<file path="src/rtl/crc_pkg.sv">
// Shared definitions for the streaming CRC engine: FSM encoding, bit reversal
// and the legal-parameter check used at elaboration.
package crc_pkg;

    typedef enum logic [1:0] {
        IDLE    = 2'd0,
        ACCEPT  = 2'd1,
        DONE    = 2'd2,
        PROCESS = 2'd3
    } crc_state_e;

    localparam int BYTE_BITS = 8;

    // Reverses the low `width` bits of v; bits at and above `width` return zero.
    function automatic logic [31:0] reverse_bits(input logic [31:0] v, input int width);
        logic [31:0] r;
        r = '0;
        for (int i = 0; i < 32; i++) begin
            if (i < width) begin
                r[i] = v[width-1-i];
            end
        end
        return r;
    endfunction

    function automatic bit params_legal(input int crc_width, input int bits_per_cycle);
        bit width_ok;
        bit bpc_ok;
        width_ok = (crc_width >= 8) && (crc_width <= 32);
        bpc_ok   = (bits_per_cycle == 1) || (bits_per_cycle == 2) ||
                   (bits_per_cycle == 4) || (bits_per_cycle == 8);
        return width_ok && bpc_ok;
    endfunction

endpackage

</file>
<file path="src/rtl/crc_step.sv">
// Combinational fold of BITS_PER_CYCLE message bits into the CRC register,
// most significant input bit first, using the direct (non-augmented) rule.
module crc_step #(
    parameter int                   CRC_WIDTH      = 8,
    parameter logic [CRC_WIDTH-1:0] POLY           = 8'h07,
    parameter int                   BITS_PER_CYCLE = 1
) (
    input  logic [CRC_WIDTH-1:0]      crc_in,
    input  logic [BITS_PER_CYCLE-1:0] bits,
    output logic [CRC_WIDTH-1:0]      crc_out
);

    logic [CRC_WIDTH-1:0] acc;
    logic                 fb;

    always_comb begin
        acc = crc_in;
        fb  = 1'b0;
        for (int i = BITS_PER_CYCLE - 1; i >= 0; i--) begin
            fb  = acc[CRC_WIDTH-1] ^ bits[i];
            acc = (acc << 1) ^ (fb ? POLY : '0);
        end
        crc_out = acc;
    end

endmodule

</file>
<file path="src/rtl/crc_stream_engine.sv">
// Framed byte-stream CRC engine: accepts one byte per ACCEPT visit, folds it
// over 8/BITS_PER_CYCLE PROCESS cycles and presents a held result in DONE.
module crc_stream_engine
    import crc_pkg::*;
#(
    parameter int                   CRC_WIDTH      = 8,
    parameter logic [CRC_WIDTH-1:0] POLY           = 8'h07,
    parameter logic [CRC_WIDTH-1:0] INIT           = '0,
    parameter logic [CRC_WIDTH-1:0] XOR_OUT        = '0,
    parameter bit                   REFLECT_IN     = 1'b0,
    parameter bit                   REFLECT_OUT    = 1'b0,
    parameter int                   BITS_PER_CYCLE = 1
) (
    input  logic                 clock,
    input  logic                 reset,
    input  logic                 start,
    input  logic [7:0]           data_in,
    input  logic                 data_valid,
    input  logic                 data_last,
    output logic                 data_ready,
    output logic [CRC_WIDTH-1:0] crc,
    output logic                 crc_valid,
    output logic                 busy,
    output crc_state_e           state
);

    if (!params_legal(CRC_WIDTH, BITS_PER_CYCLE)) begin : g_param_check
        $error("crc_stream_engine: CRC_WIDTH must be 8..32 and BITS_PER_CYCLE 1, 2, 4 or 8");
    end

    localparam int         STEPS      = BYTE_BITS / BITS_PER_CYCLE;
    localparam logic [2:0] LAST_COUNT = 3'(STEPS - 1);

    // Handshake: a byte is consumed on a rising edge where data_valid and
    // data_ready are both high; data_ready depends only on the current state.
    crc_state_e           next_state;
    logic [CRC_WIDTH-1:0] crc_reg;
    logic [CRC_WIDTH-1:0] step_out;
    logic [CRC_WIDTH-1:0] final_value;
    logic [7:0]           shift_byte;
    logic [7:0]           captured_byte;
    logic                 last_flag;
    logic [2:0]           count;
    logic                 fold_done;

    crc_step #(
        .CRC_WIDTH      (CRC_WIDTH),
        .POLY           (POLY),
        .BITS_PER_CYCLE (BITS_PER_CYCLE)
    ) u_step (
        .crc_in  (crc_reg),
        .bits    (shift_byte[7 -: BITS_PER_CYCLE]),
        .crc_out (step_out)
    );

    always_comb begin
        captured_byte = REFLECT_IN ? 8'(reverse_bits(32'(data_in), BYTE_BITS)) : data_in;
        final_value   = (REFLECT_OUT ? CRC_WIDTH'(reverse_bits(32'(step_out), CRC_WIDTH))
                                     : step_out) ^ XOR_OUT;
        fold_done     = (count == LAST_COUNT);
    end

    always_comb begin
        next_state = state;
        data_ready = 1'b0;
        busy       = 1'b0;
        case (state)
            IDLE: begin
                if (start) next_state = ACCEPT;
            end
            ACCEPT: begin
                data_ready = 1'b1;
                busy       = 1'b1;
                if (start)           next_state = ACCEPT;
                else if (data_valid) next_state = PROCESS;
            end
            PROCESS: begin
                busy = 1'b1;
                if (start)          next_state = ACCEPT;
                else if (fold_done) next_state = last_flag ? DONE : ACCEPT;
            end
            DONE: begin
                if (start) next_state = ACCEPT;
            end
            default: next_state = IDLE;
        endcase
    end

    // A start in any state restarts the frame and discards partial work.
    always_ff @(posedge clock) begin
        if (reset) begin
            state      <= IDLE;
            crc_reg    <= INIT;
            shift_byte <= '0;
            last_flag  <= 1'b0;
            count      <= '0;
            crc        <= '0;
            crc_valid  <= 1'b0;
        end else begin
            state <= next_state;
            if (start) begin
                crc_reg   <= INIT;
                crc_valid <= 1'b0;
                count     <= '0;
            end else begin
                case (state)
                    ACCEPT: begin
                        if (data_valid) begin
                            shift_byte <= captured_byte;
                            last_flag  <= data_last;
                            count      <= '0;
                        end
                    end
                    PROCESS: begin
                        crc_reg    <= step_out;
                        shift_byte <= shift_byte << BITS_PER_CYCLE;
                        count      <= count + 3'd1;
                        if (fold_done && last_flag) begin
                            crc       <= final_value;
                            crc_valid <= 1'b1;
                        end
                    end
                    default: ;
                endcase
            end
        end
    end

endmodule

</file>
<file path="config.mk">
export PLATFORM = ihp-sg13g2
export DESIGN_NAME = crc_stream_engine
export DESIGN_NICKNAME = d
export VERILOG_FILES = /design/src/rtl/crc_pkg.sv /design/src/rtl/crc_step.sv /design/src/rtl/crc_stream_engine.sv
export SDC_FILE = /design/constraint.sdc
export NUM_CORES = 1
export LEC_CHECK = 0
export BUFFER_PORTS_ARGS = -buffer_cell sg13g2_buf_2
export CAP_MARGIN = 0
export CORE_MARGIN = 20
export CORE_UTILIZATION = 52
export CTS_BUF_LIST = sg13g2_buf_8
export CTS_CLUSTER_DIAMETER = 150
export DETAILED_ROUTE_END_ITERATION = 10
export PLACE_DENSITY_LB_ADDON = 0.3
export SLEW_MARGIN = 0
export SYNTH_ARGS = -nofsm -noshare
export SYNTH_HDL_FRONTEND = slang
export SYNTH_SLANG_ARGS = --single-unit
export TNS_END_PERCENT = 50
</file>
<file path="constraint.sdc">
create_clock -name clock -period 0.9 [get_ports clock]
set_input_delay 0.045 -clock clock [delete_from_list [all_inputs] [get_ports clock]]
set_output_delay 0.045 -clock clock [all_outputs]
set_load 0.05 [all_outputs]
</file>
======== After elaboration in Yosys (flattened, before gate mapping) ========
Cells that the tools add are included.
W data, S select, Z words.
cells by class
  reductions and logical operators ........ 12
  equality and inequality tests ........... 8
  bitwise gates (word level) .............. 3
  multiplexer cells ....................... 14
  add/sub/neg operators ................... 1
operators by type and width
  cell                   count
  $pmux W8 S2            1
  $mux W2                6
  $reduce_and A3 Y1      4
  $mux W8                1
  $xor A8 B8 Y8          1
  $mux W3                2
  $ne A3 B3 Y1 const B   2
  $pmux W2 S3            1
  $pmux W3 S2            1
  $reduce_or A2 Y1       3
  $eq A2 B2 Y1 const B   2
  $reduce_and A2 Y1      2
  $add A3 B1 Y3 const B  1
  $eq A3 B3 Y1 const B   1
  $eq A2 B1 Y1 const B   1
  $logic_not A2 Y1       1
  $mux W1                2
  $ne A2 B1 Y1 const B   1
  $ne A2 B2 Y1 const B   1
  $reduce_bool A2 Y1     1
  $logic_and A1 B1 Y1    1
  $not A1 Y1             1
  $xor A1 B1 Y1          1
storage, ports and cells
  output and inout port bits .............. 13
  bits in registers ....................... 31
  input port bits ......................... 13
  logic and storage cells ................. 45

======== Longest topological paths before layout ========
Gate-level depths: netlist of run 1.
  depth after elaboration ................. 4
  depth in mapped cells ................... 6

======== Hierarchy ========
Synthesis of run 1 repeated with hierarchy kept, for this count alone.
unflattened totals
  cell total of the unflattened synthesis .. 168
  area, all modules ....................... 2766.9 um^2
modules (own cells, without submodules)
  module             area each (um^2)  cells an instance  sequential area each (um^2)  instances
  crc_stream_engine  2674.4            158                1518.7                       1
  crc_step           92.5              10                 0.0                          1

======== Least setup slack after synthesis of run 1 ========
No wires, ideal clock.
  kind .................................... reg-to-reg
  start ................................... reg state[0]
  end ..................................... reg crc[0]
  data required time ...................... 771 ps
  buffers on the path ..................... 2
  data arrival time ....................... 973 ps
  setup time .............................. 129 ps
  stages on the path, launching flop included .. 7
  period minus slack after synthesis ...... 1102 ps
  path slack .............................. -202 ps
  path through ............................ dfrbpq_1 buf_8 nand4_1 buf_4 nor2_2 nor2_1 nor3_1
on the way
  word-level cells in the longest chain between the ends .. 2
RTL lines
  what                         RTL line                  RTL
  start, declared              crc_stream_engine.sv:24   output crc_state_e state
  start signal, assigned       crc_stream_engine.sv:100  state <= next_state;
  $eq A2 B2 Y1                 crc_stream_engine.sv:106  case (state)
  $reduce_and A3 Y1 (no line)  --
  end signal, assigned         crc_stream_engine.sv:119  crc <= final_value;
  end, declared                crc_stream_engine.sv:21   output logic [CRC_WIDTH-1:0] crc,
Every way passes these cells.
A chain may end at the register's enable or synchronous reset.

======== Final worst setup path of run 1 ========
  start ................................... reg state[1]
  end ..................................... reg crc[6]
Same word-level chain as after synthesis.

==> results.toml, run 1 <==
[grt]
grt_overflow = 0
grt_usage = 0.0599
grt_pass1_vias = 1330
grt_pass1_wl_mm = 8.26
antenna_found_initial = 0
grt_max_degree = 9

[route]
num_vias = 1304
top_layer_used = "Metal4"
route.metal4.wl_um = 135
wl_metal3_mm = 1.90
post_drt_wl_per_cell_um = 20.9
via_per_inst = 5.28
drc = 0
drtIter0Drc = 110
drt-metal2-wl_mm = 3.13
drt_pass1_iterations = 4
ant_nets = 0
drt-total-wl_mm = 5.16

[die]
die_x_um = 114
core_area_mm2 = 0.00503
die_area_mm2 = 0.0131
initial_core_util = 0.572
num_rows = 18
io_pins = 26
die-height_um = 114
tapCellCount = 0

[critical_path]
crit_chain = "nand4_1 -> nor2_2 -> buf_8 -> nand2_2 -> a21oi_2"
slowest_delay_ns = 0.21
critical_path_class = "reg -> reg"
crit_slowest_cell = "dfrbpq_2"
critPathLaunchType = "flip-flop"
critPathCaptureType = "flip-flop"
path_delay_family = "simple AND/OR/NAND/NOR gates"
worstPathArrival_ns = 0.94
crit_fanout = 7
path_buf_inv = 1
cp.required_ns = 0.94

[sta]
setup_slack_ns = -0.00451
finalHoldViolations = 0
worst_slew_pin_slew_ns = 0.254
fin_setup_tns_ns = -0.00451
rsz0062_at_grt = "yes"
drv_slew = 0
post-route-period-util = 1.01
skew_ns = 0.00242
setup_viol = 1
fanout_violations = 0
fmax_mhz = 1110
layout_min_cycle_time_ns = 0.905
holdWs_ns = 0.0503
slew_headroom = 0.899

[status]
status = "finished, violations left"
violations = "negative setup slack"

[final_layout]
area_growth_pct = 29.1
antenna_cells = 0
drive_gt1_frac = 0.308
largest_reg_flops = 16
final.fill_count = 241
nNetsFinal = 256

[clock_network]
htreeDepth = 3
cts_buffers = 9
clk_pin_slew_ns = 0.02
cts_tree = "done"
cts_sinks = 31
cts_buffer_depth = 2
clk_latency_ns = 0.16
cts_root_buffer = "buf_8"

[yosys]
syn_area_mm2 = 0.00288
synth_comb_area_leader = "simple AND/OR/NAND/NOR gates"
yosysSeqAreaShare = 0.528
ys_warn_count = 1
muxShareOfSynthArea = 0.0568
yosys.cell_types.count = 29
synthSimpleGateAreaFrac = 0.234
avgSynthCellArea_um2 = 17.6
yosys_register_bits = 31
synth_compound_area_frac = 0.0978
synth_xor_area_frac = 0.0202
syn_inst = 163

[power_and_ir_drop]
irDropWorstVdd_v = 0.0197
powerDensity_mw_per_mm2 = 866
leakage_uw = 0.101
total_power_uw = 3220

[placement]
io_buffer_count = 25
hpwl_mm = 4.01
place.gp.congestion = 0.484

[job]
maxCapViolations = 0

[worst_hold_path]
hp-class = "in -> reg"
[cells by family (layout without fill, tap and decap cells)]
group / Yosys count / after routing
compound gates: 30 / 30
flops: 31 / 31
buf+inv: 13 / 67
mux: 9 / 9
simple gates: 75 / 75
xor+xnor: 4 / 4
other cells: 1 / 31
[metrics by stage]
step	cells	setup WS, ns	util	instance area, um^2
4_1_cts	242	0.00650	0.712	3580
5_1_grt	247	-0.0545	0.738	3710
3_5_place_dp	225	-0.0157	0.656	3300
2_1_floorplan	193	-0.0921	-	3100
3_3_place_gp	225	0.0391	0.656	3300
6_report	247	-0.00451	0.738	3710
[report_power, final]
part	internal (uW)	switching [uW]
logic	70.1	103
clock network	751	385
registers	1890	11.5
[cell usage after synthesis]
cell,count,area share
a21oi_1,18,0.057
a21oi_2,1,0.0050
a22oi_1,2,0.0075
and2_1,2,0.0063
and4_2,1,0.0057
buf_1,4,0.010
buf_16,1,0.016
buf_2,3,0.0095
buf_4,1,0.0050
buf_8,2,0.016
dfrbpq_1,31,0.53
inv_1,2,0.0038
mux2_1,9,0.057
nand2_1,23,0.058
nand2_2,1,0.0038
nand2b_1,1,0.0032
nand3b_1,1,0.0044
nand4_1,2,0.0076
nor2_1,22,0.056
nor2_2,3,0.011
nor2b_1,4,0.013
nor3_1,5,0.016
nor3_2,7,0.040
nor4_1,1,0.0038
o21ai_1,9,0.028
or2_1,2,0.0063
tiehi,1,0.0025
xnor2_1,3,0.015
xor2_1,1,0.0050
[cells in the final DEF (no fill, tap or decap)]
cell	count
and4_2	1
buf_2	30
nor2_1	15
nor4_1	1
buf_8	11
or2_1	1
nand2_2	7
dfrbpq_1	29
nand3b_1	1
xnor2_1	3
nand4_1	2
a21oi_2	2
and2_1	1
buf_1	16
nand2b_1	1
or2_2	1
a21oi_1	17
nor3_2	9
nor2b_1	4
mux2_1	9
and2_2	1
a22oi_1	2
dfrbpq_2	2
buf_4	2
inv_1	8
tiehi	31
xor2_1	1
nor3_1	3
nand2_1	17
o21ai_1	9
nor2_2	10
[layout make-up]
class | count | area, um^2 | share of cell area
timing repair buffer | 50 | 464 | 0.125
tie | 31 | 225 | 0.0606
sequential | 31 | 1520 | 0.410
clock inverter | 6 | 32.7 | 0.00879
clock buffer | 9 | 212 | 0.0572
multi-input combinational | 118 | 1250 | 0.336
inverter | 2 | 10.9 | 0.00293
[final timing paths]
kind                                 from         to  slack, ns  depth (start not counted)
worst max register to register   state[1]     crc[6]     -0.005                          5
worst max-delay path             state[1]     crc[6]     -0.005                          5
worst min register to register  crc_valid  crc_valid       0.29                          2
worst min-delay path                reset   state[0]       0.05                          2
[timing repair]
| action | CTS | global route |
|---|---|---|
| hold buffers | 0 | 0 |
| endpoints found under the setup margin | 11 | 24 |
| setup buffers | 2 | 5 |
| pin swaps | 2 | 16 |
| gates resized for setup | 3 | 20 |
[metal layers]
| metal | GRT usage | vias to the layer above |
|---|---|---|
| Metal5 | 0 | - |
| Metal3 | 0.0800 | 28 |
| Metal4 | 0.00187 | 0 |
| Metal1 | - | 707 |
| Metal2 | 0.169 | 569 |
Power figures use the tool's default switching activity.
==> inputs of run 2 (changes only) <==
BUFFER_PORTS_ARGS = -buffer_cell sg13g2_buf_1   (was -buffer_cell sg13g2_buf_2)
CAP_MARGIN = 15   (was 0)
CORE_MARGIN = not set   (was 20)
==> run 2 against run 1 <==
  * The run still ends with negative setup slack unresolved
  * Flip-flop and latch count did not move
  * Clock power barely moved
  * Count of clock-buffer cells in the layout did not move
  * Combinational power fell by 5%
  * Sequential power barely moved
  * Cell count fell by 0.40%
  * Die area fell by 8.6%
  * Sequential share of layout area rose by 0.42 points
  * Critical path depth fell by 1
  * First-iteration DRC count fell by 25%
==> results.toml, run 2 (same netlist as run 1, synthesis figures left out) <==
[power_and_ir_drop]
p_sw_frac = 0.158
irDropWorstVdd_v = 0.00535
clock_power_share = 0.357
comb_power_share = 0.051
p_switching_uw = 509
leakage_uw = 0.122
power_frac_seq = 0.592
intPower_uw = 2710
powerDensity_mw_per_mm2 = 876
total_power_uw = 3220

[critical_path]
crit_fanout = 8
r2r_start = "state[1]"
crit_slowest_cell = "dfrbpq_2"
cp.required_ns = 0.94
reg2reg_to = "crc[0]"
critical_path_class = "reg -> reg"
rrSetupSlack_ns = -0.03
critPathCaptureType = "flip-flop"
worstPathArrival_ns = 0.97
critPathLaunchType = "flip-flop"
r2r.worst_path.cells = 4
crit_chain = "nand4_1 -> buf_2 -> nor3_1 -> nor3_2"
slowest_delay_ns = 0.23
cp-startpoint = "state[1]"

[sta]
slew_headroom = 0.912
rsz0062_at_grt = "yes"
setup_slack_ns = -0.0295
worst_slew_pin_slew_ns = 0.221
post-route-period-util = 1.03
layout_min_cycle_time_ns = 0.929
drv_slew = 0
skew_ns = 0.00315
fmax_mhz = 1080
finalHoldViolations = 0
fanout_violations = 0
setup_viol = 1

[placement]
dp.cells = 224
io_buffer_count = 25
hpwl_mm = 3.64
dpl_worst_slack_ns = -0.0268
place.gp.congestion = 0.471

[clock_network]
cts_buffer_depth = 2
cts_tree = "done"
cts_root_buffer = "buf_8"
htreeDepth = 3
clk_pin_slew_ns = 0.03
clk_latency_ns = 0.17
cts_sinks = 31
cts_buffers = 9

[grt]
metal4_usage = 0
grt_usage = 0.0613
grt_overflow = 0
top_usage_layer = "Metal2"
gr-usage-metal2 = 0.166
grt_max_degree = 9
metal3_usage = 0.0897
grt_pass1_vias = 1361
antenna_found_initial = 0
grt_pass1_wl_mm = 8.09

[worst_hold_path]
min_path_cells = 2
hp-class = "in -> reg"
hold_end = "last_flag"
min_from = "reset"

[final_layout]
area_growth_pct = 27.8
largest_reg_flops = 16
final_cell_mix = "buf_1 (38), tiehi (31), dfrbpq_1 (29)"
mostFrequentLayoutCell = "buf_1"
nNetsFinal = 255
antenna_cells = 0
post-route-util = 0.692
drive_gt1_frac = 0.195
finalNonFillerCells = 246

[die]
initial_core_util = 0.542
num_rows = 19
io_pins = 26
core_area_mm2 = 0.00531
die_area_mm2 = 0.0120
tapCellCount = 0
die_x_um = 109
die-height_um = 109

[route]
num_vias = 1330
post_drt_wl_per_cell_um = 20.1
via_per_inst = 5.41
drt-total-wl_mm = 4.95
drc = 0
drtIter0Drc = 83
drt_pass1_iterations = 4
ant_nets = 0

[status]
status = "finished, violations left"
violations = "negative setup slack"

[job]
maxCapViolations = 0
-- run 2: changes by cell type in the layout (fill, tap and decap cells not counted), sizes merged --
cell,change
buf,-1
-- run 2: per-layer routing --
metal | routed length (um) | up-vias
Metal4 | 182 | 3
Metal3 | 1930 | 40
Metal5 | 12 | -
Metal2 | 2820 | 580
Metal1 | - | 707
-- run 2: power groups by stage --
stage | clock network, uW | logic [uW] | registers, uW
3_3_place_gp | 0 | 139 | 1920
4_1_cts | 1170 | 145 | 1910
6_report | 1150 | 165 | 1910
5_1_grt | 1240 | 185 | 1910
2_1_floorplan | 0 | 109 | 1920
3_5_place_dp | 0 | 143 | 1920
-- run 2: worst max path at each step --
| stage | cells after the start | slack (ns) | to |
|---|---|---|---|
| after floorplan | 6 | -0.09 | shift_byte[0] |
| after global placement | 5 | -0.001 | state[0] |
| after detailed placement | 5 | -0.03 | state[0] |
| after CTS | 5 | 0.004 | state[0] |
| after global routing | 4 | -0.09 | crc[0] |
| final | 4 | -0.03 | crc[0] |
-- run 2: per-stage QoR --
step           setup TNS [ns]  instance area [um^2]  hold WS [ns]
2_1_floorplan           -1.30                  3100         0.140
3_3_place_gp         -0.00106                  3260         0.268
3_5_place_dp          -0.0268                  3260         0.267
4_1_cts                     0                  3510        0.0887
5_1_grt                -0.654                  3680         0.111
6_report              -0.0295                  3680        0.0903
-- run 2: worst max-delay path: cells and delay by family, from the launching register on --
family / cells / cell delay [ns]
buffers and inverters: 1 / 0.16
and+or+nand+nor: 3 / 0.42
DFF: 1 / 0.23
-- run 2: cell type report --
class                   instances  area, um^2
clock inverters                 6        32.7
fillers                       259        1630
inverters                       2        10.9
flip-flops and latches         31        1520
tie cells                      31         225
clock buffers                   9         212
repair buffers                 49         446
multi-input cells             118        1230
-- run 2: timing repair --
action,in CTS,in global routing
endpoints found under the hold margin,0,0
hold buffers,0,0
pin swaps,1,12
setup endpoints to repair,2,28
gates cloned,0,0
setup buffers,0,7
resized for setup,1,20
